### src/rtl/rr_arbiter_param.sv
// Round-robin arbiter over NUM_REQ requesters; optional grant locking via RR_ARB_LOCK_EN.
// Latency: grant is registered one cycle after the deciding edge.
// Backpressure: en_i low freezes grant outputs and priority pointer.
module rr_arbiter_param #(
    parameter int NUM_REQ = 5,
    parameter int IDX_W   = $clog2(NUM_REQ)
) (
    input  logic               clk_i,
    input  logic               rst_i,
    input  logic [NUM_REQ-1:0] req_i,
    input  logic               en_i,
    input  logic               release_i,
    output logic [NUM_REQ-1:0] gnt_o,
    output logic [IDX_W-1:0]   gnt_idx_o,
    output logic               gnt_valid_o
);

    typedef enum logic {IDLE, GRANT} state_t;

    state_t             state;
    logic [IDX_W-1:0]   ptr;
    logic [NUM_REQ-1:0] above_ptr;
    logic [NUM_REQ-1:0] req_masked;
    logic [NUM_REQ-1:0] win_onehot;
    logic [IDX_W-1:0]   win_idx;
    logic [IDX_W-1:0]   next_ptr;
    logic               win_vld;

    // Requests at or above ptr take precedence; if none, the lowest request wraps around.
    always_comb begin
        above_ptr  = '0;
        win_idx    = '0;
        win_onehot = '0;
        for (int i = 0; i < NUM_REQ; i++) begin
            above_ptr[i] = (IDX_W'(i) >= ptr);
        end
        req_masked = req_i & above_ptr;
        for (int i = NUM_REQ - 1; i >= 0; i--) begin
            if (req_i[i]) begin
                win_idx    = IDX_W'(i);
                win_onehot = '0;
                win_onehot[i] = 1'b1;
            end
        end
        for (int i = NUM_REQ - 1; i >= 0; i--) begin
            if (req_masked[i]) begin
                win_idx    = IDX_W'(i);
                win_onehot = '0;
                win_onehot[i] = 1'b1;
            end
        end
        win_vld  = |req_i;
        next_ptr = (win_idx == IDX_W'(NUM_REQ - 1)) ? '0 : win_idx + IDX_W'(1);
    end

`ifndef RR_ARB_LOCK_EN
    logic release_unused;
    assign release_unused = release_i;
`endif

    always_ff @(posedge clk_i) begin
        if (rst_i) begin
            state     <= IDLE;
            ptr       <= '0;
            gnt_o     <= '0;
            gnt_idx_o <= '0;
        end else begin
            case (state)
                IDLE: begin
                    if (en_i && win_vld) begin
                        state     <= GRANT;
                        gnt_o     <= win_onehot;
                        gnt_idx_o <= win_idx;
                        ptr       <= next_ptr;
                    end
                end
                GRANT: begin
                    if (en_i) begin
`ifdef RR_ARB_LOCK_EN
                        // Locked: only release or loss of the owner's request ends the grant.
                        if (release_i || !(|(req_i & gnt_o))) begin
                            state     <= IDLE;
                            gnt_o     <= '0;
                            gnt_idx_o <= '0;
                        end
`else
                        if (win_vld) begin
                            gnt_o     <= win_onehot;
                            gnt_idx_o <= win_idx;
                            ptr       <= next_ptr;
                        end else begin
                            state     <= IDLE;
                            gnt_o     <= '0;
                            gnt_idx_o <= '0;
                        end
`endif
                    end
                end
                default: begin
                    state     <= IDLE;
                    gnt_o     <= '0;
                    gnt_idx_o <= '0;
                end
            endcase
        end
    end

    assign gnt_valid_o = |gnt_o;

endmodule

### config.mk
export PLATFORM = asap7
export DESIGN_NAME = rr_arbiter_param
export DESIGN_NICKNAME = d
export VERILOG_FILES = /design/src/rtl/rr_arbiter_param.sv
export SDC_FILE = /design/constraint.sdc
export NUM_CORES = 1
export LEC_CHECK = 0
export BUFFER_PORTS_ARGS = -buffer_cell BUFx2_ASAP7_75t_R
export CORE_AREA = 1 1 6.1 6.3
export CORNER = TC
export DETAILED_ROUTE_END_ITERATION = 10
export DIE_AREA = 0 0 7.1 7.3
export GPL_TIMING_DRIVEN = 0
export PLACE_DENSITY = 0.68
export SLEW_MARGIN = 20
export SYNTH_ARGS = -nofsm -noshare
export SYNTH_HDL_FRONTEND = slang
export SYNTH_SLANG_ARGS = --single-unit
### constraint.sdc
# times in ps, capacitances in fF
create_clock -name clk_i -period 250 [get_ports clk_i]
set_input_delay 0 -clock clk_i [delete_from_list [all_inputs] [get_ports clk_i]]
set_output_delay 0 -clock clk_i [all_outputs]
set_load 1 [all_outputs]
* Word-level counts from Yosys, hierarchy flattened
Cells that the tools add are included.
Word-level totals: register bits after elaboration 12, word-level logic and storage cells 58
Cells by class: multiplexer cells 37, reduce and logical (&&, ||, !) cells 5, equality and inequality tests 4, add/subtract/negate cells 1, bitwise operators 2, magnitude comparators 5
Operator list (number):
- $mux W5 | 13
- $mux W3 | 17
- $pmux W3 S2 | 2
- $pmux W5 S2 | 1
- $reduce_or A5 Y1 | 2
- $ge A1 B3 Y1 const A | 2
- $ge A2 B3 Y1 const A | 2
- $and A5 B5 Y5 | 1
- $ne A2 B2 Y1 const B | 2
- $add A3 B1 Y3 const B | 1
- $eq A3 B3 Y1 const B | 1
- $ge A3 B3 Y1 const A | 1
- $mux W1 | 3
- $reduce_and A3 Y1 | 1
- $ne A2 B1 Y1 const B | 1
- $pmux W1 S2 | 1
- $reduce_and A2 Y1 | 1
- $logic_and A1 B1 Y1 | 1
- $not A1 Y1 | 1

* Logic depth before layout (Yosys ltp)
Gate-level depths: netlist of run 1.
depth in word-level cells 15, depth in mapped cells 7

* Worst setup path before layout of run 1
No wires, ideal clock.
path kind reg2reg, start register ptr[1], end register gnt_o[3], cell stages (with the launch flop) 7, data arrival time 218.9 ps, data required time 228.6 ps, library setup time 21.4 ps, path buffers 1, setup slack 9.7 ps, clock period less this slack 240.3 ps, cell sequence DFFHQNx1 BUFx2 AO21x1 AND2x2 OA31x2 OR4x2 AOI21x1
On the way: word-level cells in the longest chain between the ends 10, elaborated cells on any way between the ends 15
Ends and longest elaborated chain:
- start: declaration | RTL line 21 | logic [IDX_W-1:0] ptr;
- start signal: assignment | RTL line 74 | ptr <= next_ptr;
- start signal: assignment | RTL line 90 | ptr <= next_ptr;
- $ge A3 B3 Y1 | RTL line 35 | above_ptr[i] = (IDX_W'(i) >= ptr);
- $and A5 B5 Y5 (*) | RTL line 37 | req_masked = req_i & above_ptr;
- $mux W5 (4 in series) | RTL line 46 | if (req_masked[i]) begin
- $mux W5 (*) | RTL line 46
- $mux W5 | RTL line 87 | if (win_vld) begin
- $mux W5 | RTL line 78 | if (en_i) begin
- $pmux W5 S2 (*) | RTL line 68 | case (state)
- end signal: assignment | RTL line 72 | gnt_o <= win_onehot;
- end signal: assignment | RTL line 88 | gnt_o <= win_onehot;
- end: declaration | RTL line 13 | output logic [NUM_REQ-1:0] gnt_o,
Every way passes the cells marked *; elsewhere a longest branch is shown, timed or not. The select of a mux whose other input is x is not followed. A chain may end at the register's enable or synchronous reset.

* Final worst setup path of run 1
start register ptr[2], end register gnt_o[2]
Same word-level chain as after synthesis.

==> results of run 1 <==
==> layout make-up <==
class / count / area, um2
buffer: 7 / 0.6998
clock buffer: 4 / 0.2916
fill: 164 / 11.56
inverter: 17 / 0.7436
multi-input combinational: 62 / 6.823
sequential: 11 / 3.208
tap: 38 / 1.108
timing repair buffer: 18 / 1.327
==> state kept, by name (all words and copies together) (netlist names) <==
name,cells
gnt_o,5
ptr,3
gnt_idx_o,2
state,1
==> power breakdown <==
part	switching (mW)	internal [mW]	leakage, nW
combinational	0.0229	0.0239	8.67
clock	0.0169	0.0162	0.273
sequential	0.00251	0.0573	2.46
total	0.0423	0.0974	11.4
==> final timing paths <==
path	to
worst min register to register	gnt_o[0]
worst min-delay path	state
worst max-delay path	gnt_o[2]
worst max register to register	gnt_o[2]
==> layout by cell type, fill, tap and decap left out, types with 2 or more instances in the layout <==
master    instances
BUFx3             4
NAND2x1           6
OA31x2            2
OR2x2             3
AND3x1            4
BUFx6f            2
AND2x2            6
OA21x2            8
DFFHQNx1         11
OAI21x1           3
AO221x1           2
AO21x1            4
NOR2x1            6
AOI21x1           5
OA211x2           2
INVx1            17
BUFx2            23
==> worst max-delay path, delay by kind of cell, from the launching register on <==
kind / cells / cell delay, ps
compound gates: 5 / 160
flops: 1 / 50
buf+inv: 1 / 28
==> stage by stage <==
stage,setup TNS (ps),std cells,cell area [um2],worst slack [ps]
2_1_floorplan,0,97,11.43,9.680
3_3_place_gp,-3.850,148,13.49,-2.029
3_5_place_dp,-4.704,148,13.49,-2.356
4_1_cts,0,157,14.17,3.815
5_1_grt,0,157,14.20,0.7328
6_report,0,157,14.20,7.432
==> layer usage <==
layer  GRT usage  wire length, um
M7             0                0
M6             0                0
M5       0.02477                6
M4       0.01706               10
M3        0.1020               93
M2       0.08986               76
==> logic make-up after synthesis <==
family	share of synthesized area
AO/OA/AOI/OAI	0.3508
buffers and inverters	0.1250
flip-flops	0.2806
AND/OR/NAND/NOR	0.2436
==> repair_timing <==
item,CTS,global route
endpoints found under the setup margin,2,2
gates cloned,0,0
setup buffers,1,0
pin swaps,1,0
resized for setup,1,2
hold buffers,4,0
endpoints found under the hold margin,4,0
==> impl_results.md, run 1 <==
* Crit path DAT at 279 ps
* Syn avg cell area at 0.1178 um2
* CTS tree: done
* Cts bufs inserted at 3
* Final core utilization at 0.5512
* Mapped Cells at 97
* Layout Nets at 129
* Distinct cell type count after synthesis at 27
* Post-synth top cells: INVx1 (17), DFFHQNx1 (11), OA21x2 (8)
* Clock sinks at 11
* Initial core utilization at 0.4437
* Startpoint types: flip-flop
* Hold WC Path Type: in2reg
* # DRC at 0
* Tcrit/Tclk final at 0.9703
* Ys flop type: DFFHQNx1
* RSZ-0062 raised after global routing: false
* Synth Cell Area at ~11 um2
* Detail Route Antenna Nets at 0
* H-tree levels at 1
* Largest net degree at the start of global routing at 11
* Clk_skew at 2.178 ps
* DIE HEIGHT at 7.300 um
* Max FO, Critical Path at 10
* #FFs+latches synth at 11
* Gr ovfl total at 0
* Ratio of cells with drive above 1 in the final layout at 0.4538
* Final hold violation count at 0
* Largest stage delay on the critical path at 50 ps
* Diode count at 0
* Min-delay src: en_i
* Clock period minus worst slack at 242.6 ps
* Routability-driven placement congestion ratio at 0.4680
* Die Area at between 50 and 60 um2
* Crit Path Class: reg2reg
* Final Power at 0.1397 mW
* Maximum vdd drop at 3829 uV
* Max-cap violations at 0
* Largest area contributor in the netlist: DFFHQNx1
* Worst-path clk slew at approximately 20 ps
* Mapped Nets at ~110
* Final slew viol count at 0
* Die width at 7.100 um
* Gr usage total at 0.04793
* Final HPWL DP at 155.2 um
* Global-route wire length before repair at 318 um
* Crit-path cells: BUFx3 > OA211x2 > AO21x1 > OA21x2 > OA211x2 > OA21x2
* Number of global-route vias before repair at between 800 and 900
* Longest Clk Path Bufs at 2
* Synth Warn # at 1
* Sequential cell area fraction in the yosys report at 0.2806
* Row count at 19
* Pre-Repair DR Iteration Count at 2
* Wirelength, routed at 187 um
* First-iteration detailed-routing DRC count at 8
* Crit end category: flip-flop
* R2R Setup Slk at 7 ps
* Pwr per Cell Area at 9841 nW/um2
* Status: finished clean
* Top Ports at 18
* Area grow syn2layout at 24.23%
* Skew-Pair Late Insertion Delay at approximately 40 ps
* Rel. slew slack at 0.7657
* Measured slew at the worst slew-check pin at 74.97 ps
* RR Startpoint: ptr[2]
* CP startpoint: ptr[2]
* Most common cell in the netlist: INVx1
* Final Setup Violations at 0
* Post-synth ARST share at 0
* Core ar. at around 26 um2
* Worst reg2reg path depth at 6
* Slowest-stage cell, CP: DFFHQNx1
* Worst endpoint required time at 287 ps
* Input/output buffers at 13
* Synth top area share at 0.2806
* Final hold slack at 5.251 ps
* Synth top area cells: DFFHQNx1 (28%), OA21x2 (7.1%), INVx1 (6.5%), AOI21x1 (5.1%), AND2x2 (4.6%)
* Vias per cell at 5.312
* Hold Path Depth at 4
* Static leakage at 11.40 nW
* DR WL/cell at 1.191 um
* Root Driver: BUFx2
* Routed vias at 834
* Fmax at around 4000 MHz
No activity file was read; power rests on OpenSTA's default activity.
==> inputs of run 2 (changes only) <==
--- a/config.mk
+++ b/config.mk
@@ -5,11 +5,12 @@
 export SDC_FILE = /design/constraint.sdc
 export NUM_CORES = 1
 export LEC_CHECK = 0
+export ABC_AREA = 1
 export BUFFER_PORTS_ARGS = -buffer_cell BUFx2_ASAP7_75t_R
-export CORE_AREA = 1 1 6.1 6.3
+export CORE_AREA = 1 1 6.2 6.4
 export CORNER = TC
 export DETAILED_ROUTE_END_ITERATION = 10
-export DIE_AREA = 0 0 7.1 7.3
+export DIE_AREA = 0 0 7.2 7.4
 export GPL_TIMING_DRIVEN = 0
 export PLACE_DENSITY = 0.68
 export SLEW_MARGIN = 20
==> impl_results.md, run 2 <==
* R2R Setup Slk at 13 ps
* Part of the power in the clock network at 0.227
* RR Startpoint: ptr[1]
* Measured slew at the worst slew-check pin at roughly 58 ps
* Post-synth top cells: INVx1 (17), AOI21x1 (13), NOR2x1 (12), DFFHQNx1 (11), NAND2x1 (11)
* Synth top area share at 0.2723
* Root Driver: BUFx2
* Crit path DAT at between 200 and 300 ps
* WL M2 at approximately 83 um
* Core ar. at 26.32 um2
* Tcrit/Tclk final at 0.9468
* Area grow syn2layout at 23.14%
* Routed vias at 862
* Crit Path Class: reg2reg
* Max-cap violations at 0
* Largest reg by FF count: gnt_o
* Final slew viol count at 0
* Max FO, Critical Path at 6
* Largest area contributor in the netlist: DFFHQNx1
* Number of global-route vias before repair at a little under 900
* Pwr per Cell Area at 10,220 nW/um2
* Longest Clk Path Bufs at 2
* Sw Share at 0.3532
* Initial core utilization at 0.4477
* Most common cell in the netlist: INVx1
* Vias per cell at approximately 5.3
* H-tree levels at 1
* Sequential Power Share at 0.414
* First-iteration detailed-routing DRC count at 6
* Hold WC Path Type: in2reg
* Critical path endpoint: gnt_o[1]
* Largest registers: gnt_o: 5 flops, ptr: 3 flops, gnt_idx_o: 2 flops
* Fmax at 4225 MHz
* Routability-driven placement congestion ratio at around 0.46
* Flip-flop count of the largest register after layout at 5
* #FFs+latches synth at 11
* Ratio of cells with drive above 1 in the final layout at 0.3360
* Internal at roughly 0.096 mW
* Synth top area cells: DFFHQNx1 (27%), AOI21x1 (13%), NOR2x1 (8.9%), OAI21x1 (8.9%), NAND2x1 (8.2%)
* Non-filler cells in the finished layout at 163
* Final hold violation count at 0
* Die width at 7.200 um
* Commonest non-fill, non-tap cells in the layout: BUFx2 (24), INVx1 (17), AOI21x1 (13)
* Status: finished clean
* Placed insts at 156
* Largest net degree at the start of global routing at 11
* Global-route wire length before repair at around 360 um
* Final HPWL DP at 171 um
* Gr ovfl total at 0
* Comb pwr share at 0.359
* Syn avg cell area at 0.1144 um2
* Worst-path clk slew at 21 ps
* Startpoint types: flip-flop
* Fin Setup TNS at 0 ps
* Distinct cell type count after synthesis at 22
* Clock sinks at 11
* Worst endpoint required time at 286 ps
* Most common cell after layout, fill and taps aside: BUFx2
* FILL cells at ~160
* M3 Wirelength at 90 um
* Layout Nets at 135
* Post-CTS setup buffer count at 0
* Final Setup Violations at 0
* Wirelength, routed at 199 um
* Row count at 19
* Mapped Cells at 103
* Critical R2R Capture: gnt_o[1]
* DIE HEIGHT at 7.400 um
* M4 wire length at 15 um
* Input/output buffers at 15
* CTS tree: done
* Static leakage at 10.60 nW
* Clock period minus worst slack at between 200 and 250 ps
* Ys flop type: DFFHQNx1
* Pre-Repair DR Iteration Count at 2
* Worst reg2reg path depth at 7
* Cts bufs inserted at 3
* Post-synth ARST share at 0
* # DRC at 0
* Synth Warn # at 1
* Skew-Pair Late Insertion Delay at 40 ps
* RSZ-0062 raised after global routing: false
* Synth Cell Area at 11.78 um2
* Top Ports at 18
* Die Area at 53.28 um2
* Crit end category: flip-flop
* Sequential cell area fraction in the yosys report at 0.2723
* Final hold slack at 6.700 ps
* Finished Cell Area at 14.51 um2
* Diode count at 0
* Cell Area, Placed at roughly 14 um2
* Net Switching at 0.05236 mW
* Mapped Nets at ~110
* Maximum vdd drop at 3862 uV
* Final Power at between 0.1 and 0.15 mW
* Detail Route Antenna Nets at 0
* CP startpoint: ptr[1]
* DR WL/cell at 1.221 um
* Clk_skew at 2.343 ps
* Gr usage total at 0.05294
* Rel. slew slack at 0.8195
run 2: worst min path at each step:
stage	startpoint	depth (start not counted)	end
floorplan	en_i	2	ptr[1]
global placement	rst_i	2	ptr[1]
detailed placement	rst_i	2	ptr[1]
CTS	req_i[0]	4	gnt_o[0]
global route	req_i[0]	4	gnt_o[0]
finish	en_i	4	ptr[1]
run 2: cell families (layout without fill, tap and decap cells):
kind of cell	Yosys count	after routing	synth area share
AOI/OAI and AO/OA	32	32	0.3094
buffers and inverters	25	47	0.1238
DFF	11	11	0.2723
and+or+nand+nor	35	35	0.2946
run 2: what timing repair did:
action,4_1_cts,5_1_grt
hold endpoints to repair,8,0
hold buffers,3,0
gates resized for setup,0,1
setup endpoints to repair,0,1
run 2: layer usage:
| metal | share of wire | vias to the layer above | GRT usage |
|---|---|---|---|
| M1 | - | 368 | - |
| M2 | 0.42 | 442 | 0.1098 |
| M3 | 0.45 | 38 | 0.1038 |
| M4 | 0.075 | 14 | 0.02873 |
| M5 | 0.045 | 0 | 0.01760 |
| M6 | 0 | 0 | 0 |
| M7 | 0 | - | 0 |
run 2: area by class of cell:
class | instances | area (um2) | share of cell area
Multi-Input combinational cell | 67 | 7.115 | 0.4905
Sequential cell | 11 | 3.222 | 0.2221
Timing Repair Buffer | 18 | 1.312 | 0.09045
Tap cell | 38 | 1.108 | 0.07638
Inverter | 21 | 1.021 | 0.07035
Buffer | 4 | 0.4374 | 0.03015
Clock buffer | 4 | 0.2916 | 0.02010
run 2: power groups by stage:
stage / Sequential [mW] / Combinational, mW / Clock (mW)
after global routing: 0.0616 / 0.0565 / 0.0358
after CTS: 0.0613 / 0.0538 / 0.0340
after global placement: 0.0631 / 0.0524 / 0
after floorplan: 0.0626 / 0.0421 / 0
after detailed placement: 0.0632 / 0.0530 / 0
final: 0.0614 / 0.0532 / 0.0336
run 2: critical path, cell delays in order, from the launching register on:
cell and delay (ps):
DFFHQNx2 77, AND2x2 33, OAI21x1 22, NAND2x1 14
AOI21x1 32, NOR2x1 24, OAI21x1 18, NOR2x1 11
run 2: per-stage QoR:
| stage | setup slack (ps) | utilization |
|---|---|---|
| after floorplan | 24.95 | - |
| after global placement | 10.70 | 0.5313 |
| after detailed placement | 9.643 | 0.5313 |
| after CTS | 10.56 | 0.5507 |
| after global routing | 1.137 | 0.5512 |
| final | 13.30 | 0.5512 |
